--- config.mk ---
export PLATFORM = ihp-sg13g2
export DESIGN_NAME = mem_port_arbiter
export DESIGN_NICKNAME = d
export VERILOG_FILES = /design/src/rtl/mem_port_arbiter.sv
export SDC_FILE = /design/constraint.sdc
export NUM_CORES = 1
export LEC_CHECK = 0
export ABC_AREA = 1
export BUFFER_PORTS_ARGS = -buffer_cell sg13g2_buf_2
export CORE_MARGIN = 20
export CORE_UTILIZATION = 55
export DETAILED_ROUTE_END_ITERATION = 8
export HOLD_SLACK_MARGIN = 0.1
export PLACE_DENSITY_LB_ADDON = 0.12
export SYNTH_ARGS = -nofsm -noshare
export SYNTH_HDL_FRONTEND = slang
export SYNTH_SLANG_ARGS = --single-unit
--- constraint.sdc ---
create_clock -name clk -period 2.65 [get_ports clk]
set_input_delay 0.265 -clock clk [delete_from_list [all_inputs] [get_ports clk]]
set_output_delay 0.265 -clock clk [all_outputs]
set_load 0.005 [all_outputs]
--- src/rtl/mem_port_arbiter.sv ---
// mem_port_arbiter: shares one single-port memory between fetch and data requesters
module mem_port_arbiter #(
    parameter int ADDR_W = 32,
    parameter int MEM_LAT = 2,
    parameter int STARVE_MAX = 4
) (
    input  logic              clk,
    input  logic              rst,
    input  logic              if_req,
    input  logic [ADDR_W-1:0] if_addr,
    input  logic              if_flush,
    output logic              if_gnt,
    output logic              if_rvalid,
    output logic [31:0]       if_rdata,
    input  logic              d_req,
    input  logic              d_we,
    input  logic [ADDR_W-1:0] d_addr,
    input  logic [63:0]       d_wdata,
    output logic              d_gnt,
    output logic              d_rvalid,
    output logic [63:0]       d_rdata,
    input  logic              halt,
    output logic              mem_en,
    output logic              mem_we,
    output logic [ADDR_W-1:0] mem_addr,
    output logic [63:0]       mem_wdata,
    input  logic [63:0]       mem_rdata,
    output logic              stall_if,
    output logic              stall_mem,
    output logic              busy
);
    typedef enum logic [1:0] {IDLE, ISSUE, WAIT, RESP} state_t;
    state_t state;
    logic own_if, we_q, drop, go, pick_if;
    logic [ADDR_W-1:0] addr_q;
    logic [63:0] wdata_q;
    logic [3:0] cnt, starve;
    assign go = state == IDLE && !rst && !halt && (if_req || d_req);
    assign pick_if = if_req && (!d_req || starve == 4'(STARVE_MAX));
    assign if_gnt = go && pick_if;
    assign d_gnt = go && !pick_if;
    assign mem_en = state == ISSUE && !rst;
    assign mem_we = mem_en && we_q;
    assign mem_addr = mem_en ? addr_q : '0;
    assign mem_wdata = mem_en ? wdata_q : '0;
    assign if_rvalid = state == RESP && !rst && own_if && !drop && !if_flush;
    assign d_rvalid = state == RESP && !rst && !own_if;
    assign stall_if = if_req && !if_rvalid;
    assign stall_mem = d_req && !d_rvalid;
    assign busy = state != IDLE;
    // Transaction sequencer: latch the winner, issue, wait out the latency, respond
    always_ff @(posedge clk) begin
        if (rst) begin
            state <= IDLE;
            own_if <= 1'b0;
            we_q <= 1'b0;
            drop <= 1'b0;
            addr_q <= '0;
            wdata_q <= '0;
            cnt <= '0;
            starve <= '0;
            if_rdata <= '0;
            d_rdata <= '0;
        end else begin
            if (if_flush && (if_gnt || (state != IDLE && own_if))) drop <= 1'b1;
            case (state)
                IDLE: if (go) begin
                    state <= ISSUE;
                    own_if <= pick_if;
                    we_q <= !pick_if && d_we;
                    addr_q <= pick_if ? if_addr : d_addr;
                    wdata_q <= pick_if ? '0 : d_wdata;
                    starve <= pick_if ? '0 : (if_req && starve != 4'(STARVE_MAX)) ? starve + 4'd1 : starve;
                end
                ISSUE: begin
                    state <= WAIT;
                    cnt <= 4'(MEM_LAT - 1);
                end
                WAIT: if (cnt == '0) begin
                    state <= RESP;
                    if (own_if) if_rdata <= addr_q[2] ? mem_rdata[63:32] : mem_rdata[31:0];
                    else d_rdata <= we_q ? '0 : mem_rdata;
                end else cnt <= cnt - 4'd1;
                RESP: begin
                    state <= IDLE;
                    drop <= 1'b0;
                end
            endcase
        end
    end
endmodule

==> results of run 1 <==
report_power, final:
| group | switching, mW | total [mW] | internal (mW) |
|---|---|---|---|
| logic | 0.558 | 0.972 | 0.414 |
| clock network | 0.886 | 2.58 | 1.69 |
| registers | 0.100 | 4.66 | 4.55 |
worst max-delay path, stage by stage (launching register included):
cell	delay, ns
dfrbpq_1	0.21
nor2_2	0.11
nand4_1	0.43
a21oi_2	0.30
buf_1	0.18
buf_1	0.17
buf_2	0.12
worst max-delay path by stage:
stage,startpoint,end,slack (ns),cells past startpoint
after CTS,state[0]$_SDFFE_PP0P_,d_gnt,0.60,6
after detailed placement,if_req,wdata_q[10]$_SDFFE_PP0P_,0.65,11
after global placement,if_req,wdata_q[10]$_SDFFE_PP0P_,0.78,11
after global routing,state[0]$_SDFFE_PP0P_,d_gnt,0.41,6
final,state[0]$_SDFFE_PP0P_,d_gnt,0.57,6
after floorplan,rst,addr_q[12]$_SDFFE_PP0P_,1.54,9
cell type report:
type                            instances  area (um2)  share of cell area
Sequential cell                       205       10040              0.3991
Multi-Input combinational cell        874        7403              0.2942
Timing Repair Buffer                  535        4609              0.1832
Tie cell                              205        1488             0.05913
Clock buffer                           34        1412             0.05610
Inverter                               35       206.8            0.008221
logic make-up after synthesis:
group / count (synthesis)
buffers and inverters: 131
other: 1
DFF: 205
xor gates and xnor gates: 1
and+or+nand+nor: 638
AOI/OAI and AO/OA: 235
state kept, by name, indices dropped and copies added, names as in the netlist:
register  cells
addr_q       32
cnt           4
d_rdata      64
drop          1
if_rdata     32
own_if        1
starve        4
state         2
wdata_q      64
we_q          1
synth_stat cells, drive strengths merged:
master,count,area (um2)
a21oi,230,2092
and2,2,18.14
buf,96,1208
dfrbpq,205,10040
inv,35,206.8
nand2,211,1600
nand2b,2,18.14
nand3,26,235.9
nand3b,1,12.70
nand4,2,21.77
nor2,170,1248
nor2b,153,1442
nor3,70,642.3
nor4,1,10.89
o21ai,5,45.36
tiehi,1,7.258
xnor2,1,14.52
layer usage:
metal,vias up,wire (um),track usage,share of wire
Metal1,5237,-,-,-
Metal2,4335,24490,0.2895,0.50
Metal3,168,23550,0.2143,0.48
Metal4,0,1049,0.003193,0.021
Metal5,-,0,0,0
metrics by stage:
stage / hold WS (ns) / instances / total power [mW] / util
2_1_floorplan: 0.2707 / 1415 / 5.266 / -
3_3_place_gp: 0.2866 / 1854 / 5.611 / 0.7083
3_5_place_dp: 0.2936 / 1854 / 5.639 / 0.7083
4_1_cts: 0.1212 / 1888 / 8.207 / 0.7504
5_1_grt: 0.1204 / 1888 / 8.451 / 0.7504
6_report: 0.1413 / 1888 / 8.205 / 0.7504
==> qor.csv, run 1 <==
metric,value,unit
synth_compound_area_frac,0.1133,
final_common_cell,buf_2,
clock_path_buffers,3,
clock-sinks,205,
preCtsSetupSlack,0.6546,ns
yosysSeqAreaShare,0.5323,
grt_max_degree,9,
cts_made_buffers,31,
tightest_slew,0.4732,ns
rr_worst_depth,9,
io_pins,400,
dpl-instance-area,23750,um2
root_buffer,buf_8,
drive_gt1_frac,0.2537,
fin_tns_setup,0,ns
ys_types,28,
worstReg2RegEnd,wdata_q[10]$_SDFFE_PP0P_,
period_share,0.7848,
via_per_inst,5.159,
synth_comb_area_leader,simple AND/OR/NAND/NOR gates,
nFillCells,1530,
maxSlewHeadroom,0.8113,
slew_viol_final,0,
leakage,682.3,nW
vias,9740,
synthSimpleGateAreaFrac,0.2783,
layout.cells.most_common_list,"buf_2, a21oi_1, dfrbpq_1, tiehi, nand2_1",
cp-end-kind,primary output,
drc,0,
worstHoldPathType,in -> reg,
final.setup_skew,0.004656,ns
start_kind,flip-flop,
drtIter0Drc,466,
grt_usage,0.1248,
vdd_ir_drop_max,4541,uV
htree_num_levels,2,
fmax,480.9,MHz
grt_pass1_vias,10300,
die_area,50720,um2
synth_area,18870,um2
cts_tree,built,
yosysWarnings,1,
rsz0062_at_grt,false,
rr_startpoint,state[0]$_SDFFE_PP0P_,
wl,49090,um
drv_fanout,0,
taps,0,
postSynthCellCount,1211,
synth.avg_cell_area,15.58,um2
power.density,326.1,nW/um2
start_util,0.5627,
grt.overflow.total,0,
outcome,"finished, final reports clean",
grt_pass1_wl,73150,um
num_rows,48,
path_class,reg -> out,
core,33530,um2
holdPathStages,3,
cts_setup_buffers,0,
finalHoldViolations,0,
synthMuxAreaShare,0,
die_w,225.2,um
finalCriticalPeriod,2.080,ns
diodes,0,
r2r_setup_slack,0.70,ns
setup_viol,0,
die_h,225.2,um
ys_ff_latch,205,
synth-xor-area-share,0.0007693,
final_cell_area,25160,um2
holdBufCountCts,0,
routabilityCongestion,0.6309,
max_cap_viol_count,0,
antenna_found_initial,0,
area_delta_synth_final,33.35,%
portBuffers,399,
min-delay-start,d_wdata[24],
cp_data_required_time,2.38,ns
wl_per_cell,26.00,um
dp.final_hpwl,40960,um
cts.clk_slew.worst_paths,0.03,ns
cts_resized,0,
first_pass_iters,5,
clock_latency,0.30,ns
min_to,wdata_q[24]$_SDFFE_PP0P_,
worstPathMaxFanout,8,
final_nets,2086,
arrival,1.81,ns
drtAntennaViolNets,0,
setup_ws,0.5704,ns
Note: power is estimated with default switching activity, not from simulation.
==> run 2: changes to the inputs <==
--- a/config.mk
+++ b/config.mk
@@ -8,7 +8,7 @@
 export ABC_AREA = 1
 export BUFFER_PORTS_ARGS = -buffer_cell sg13g2_buf_2
 export CORE_MARGIN = 20
-export CORE_UTILIZATION = 55
+export CORE_UTILIZATION = 47
 export DETAILED_ROUTE_END_ITERATION = 8
 export HOLD_SLACK_MARGIN = 0.1
 export PLACE_DENSITY_LB_ADDON = 0.12
==> constraint.sdc (replaced) <==
create_clock -name clk -period 1.9 [get_ports clk]
set_input_delay 0.19 -clock clk [delete_from_list [all_inputs] [get_ports clk]]
set_output_delay 0.19 -clock clk [all_outputs]
set_load 0.005 [all_outputs]
==> qor.csv, run 2 (synthesis results as in run 1) <==
metric,value,unit,change
grt_usage,0.1195,,-0.005295
register_area,10040,um2,unchanged
routabilityCongestion,0.6150,,-2.5%
cp-end-kind,flip-flop,,
outcome,"finished, final reports clean",,
htree_num_levels,2,,unchanged
dpl-instance-area,23840,um2,+0.37%
final_nets,2240,,+7.4%
clock_path_buffers,3,,unchanged
fin_tns_setup,0,ns,unchanged
setup_viol,0,,unchanged
maxSlewHeadroom,0.9042,,+0.09296
wl_metal3,24070,um,+2.2%
start_util,0.4796,,-0.08315
grt_pass1_vias,11030,,+7.1%
whs,0.1141,ns,-0.02721 ns
p_total,11.70,mW,+43%
die_area,57770,um2,+14%
arrival,1.96,ns,+0.15 ns
die_w,240.4,um,+6.7%
cts_tree,built,,
wl_metal4,1850,um,+76%
final.setup_skew,0.005809,ns,+0.001153 ns
core,39340,um2,+17%
nFillCells,1842,,+20%
max_cap_viol_count,0,,unchanged
drtAntennaViolNets,0,,unchanged
drive_gt1_frac,0.2419,,-0.01179
path_class,reg -> reg,,
reg.largest.list,"d_rdata (64), wdata_q (64)",,
antenna_found_initial,0,,unchanged
grt_pass1_wl,80240,um,+9.7%
via_per_inst,5.233,,+1.4%
drv_fanout,0,,unchanged
final_cells,2042,,+8.2%
taps,0,,unchanged
cts_made_buffers,31,,unchanged
clock_latency,0.30,ns,about the same
diodes,0,,unchanged
first_pass_iters,5,,unchanged
area_delta_synth_final,46.20,%,
final_cell_area,27580,um2,+9.6%
worstPathMaxFanout,8,,unchanged
grt_max_degree,9,,unchanged
multi_input_area,7406,um2,about the same
vias,10690,,+9.7%
worstHoldPathType,in -> reg,,
num_rows,52,,+8.3%
max_stage_delay,0.40,ns,-0.03 ns
tightest_slew,0.2401,ns,-0.2331 ns
layout.cells.most_common_list,"buf_2, a21oi_1, dfrbpq_1, tiehi, nand2_1",,
leakage,938.0,nW,+37%
worstPathCellList,"nor2_2, nand4_1, buf_2, nor2_2, buf_8, buf_1, buf_1, a21oi_1, a21oi_1, dlygate4sd3_1",,
start_kind,flip-flop,,
dpl.cell_count,1864,,+0.54%
wl,53990,um,+10%
fmax,560.8,MHz,
cts.clk_slew.worst_paths,0.03,ns,about the same
critical-path-top-delay-family,buffers and inverters,,
power.density,424.3,nW/um2,+30%
finalHoldViolations,0,,unchanged
period_share,0.9386,,
crit_slowest_cell,dlygate4sd3_1,,
drc,0,,unchanged
final_common_cell,buf_2,,
crit_buf_inv,5,,+2
wl_per_cell,26.44,um,+1.7%
metal2_length,28070,um,+15%
dp.final_hpwl,40890,um,-0.18%
grt.overflow.total,0,,unchanged
rsz0062_at_grt,false,,
clock-sinks,205,,unchanged
die_h,240.4,um,+6.7%
vdd_ir_drop_max,9515,uV,+110%
drtIter0Drc,656,,+41%
finalCriticalPeriod,1.783,ns,
portBuffers,399,,unchanged
root_buffer,buf_8,,
slew_viol_final,0,,unchanged
io_pins,400,,unchanged
cp_data_required_time,2.08,ns,-0.30 ns
-- run 2: cell type report --
type,count,share of cell area
clock buffer,34,0.05117
inverter,35,0.007499
multi-input combinational,874,0.2685
sequential,205,0.3641
tie,205,0.05394
timing repair buffer,689,0.2548
-- run 2: final timing paths --
kind / from / end / slack [ns] / cells after the start
min: if_addr[25] / addr_q[25]$_SDFFE_PP0P_ / 0.11 / 3
max: state[0]$_SDFFE_PP0P_ / addr_q[11]$_SDFFE_PP0P_ / 0.12 / 10
min reg2reg: starve[2]$_SDFFE_PP0P_ / starve[2]$_SDFFE_PP0P_ / 0.30 / 2
max reg2reg: state[0]$_SDFFE_PP0P_ / addr_q[11]$_SDFFE_PP0P_ / 0.12 / 10
-- run 2: what timing repair did --
item,in CTS,in global routing
setup endpoints to repair,0,22
resized for setup,0,6
setup buffers,0,7
hold endpoints to repair,129,0
hold buffers,137,0
-- run 2: report_power, final --
group,switching (mW),internal (mW)
Combinational,0.824,0.751
Sequential,0.140,6.35
Clock,1.28,2.36
Total,2.24,9.46
-- run 2: routing by layer --
metal	track usage	share of wire
Metal2	0.3014	0.52
Metal5	0	0
Metal3	0.1872	0.45
Metal4	0.001730	0.034
-- run 2: tightest hold or removal path, delay by kind of cell --
kind | cells | cell delay, ns
compound gates | 2 | 0.13
buf+inv | 1 | 0.06
-- run 2: stage by stage --
| stage | setup slack (ns) | utilization |
|---|---|---|
| after floorplan | 0.8599 | - |
| after global placement | 0.2839 | 0.6059 |
| after detailed placement | 0.2109 | 0.6059 |
| after CTS | 0.03840 | 0.6986 |
| after global routing | 0.001156 | 0.7011 |
| final | 0.1167 | 0.7011 |
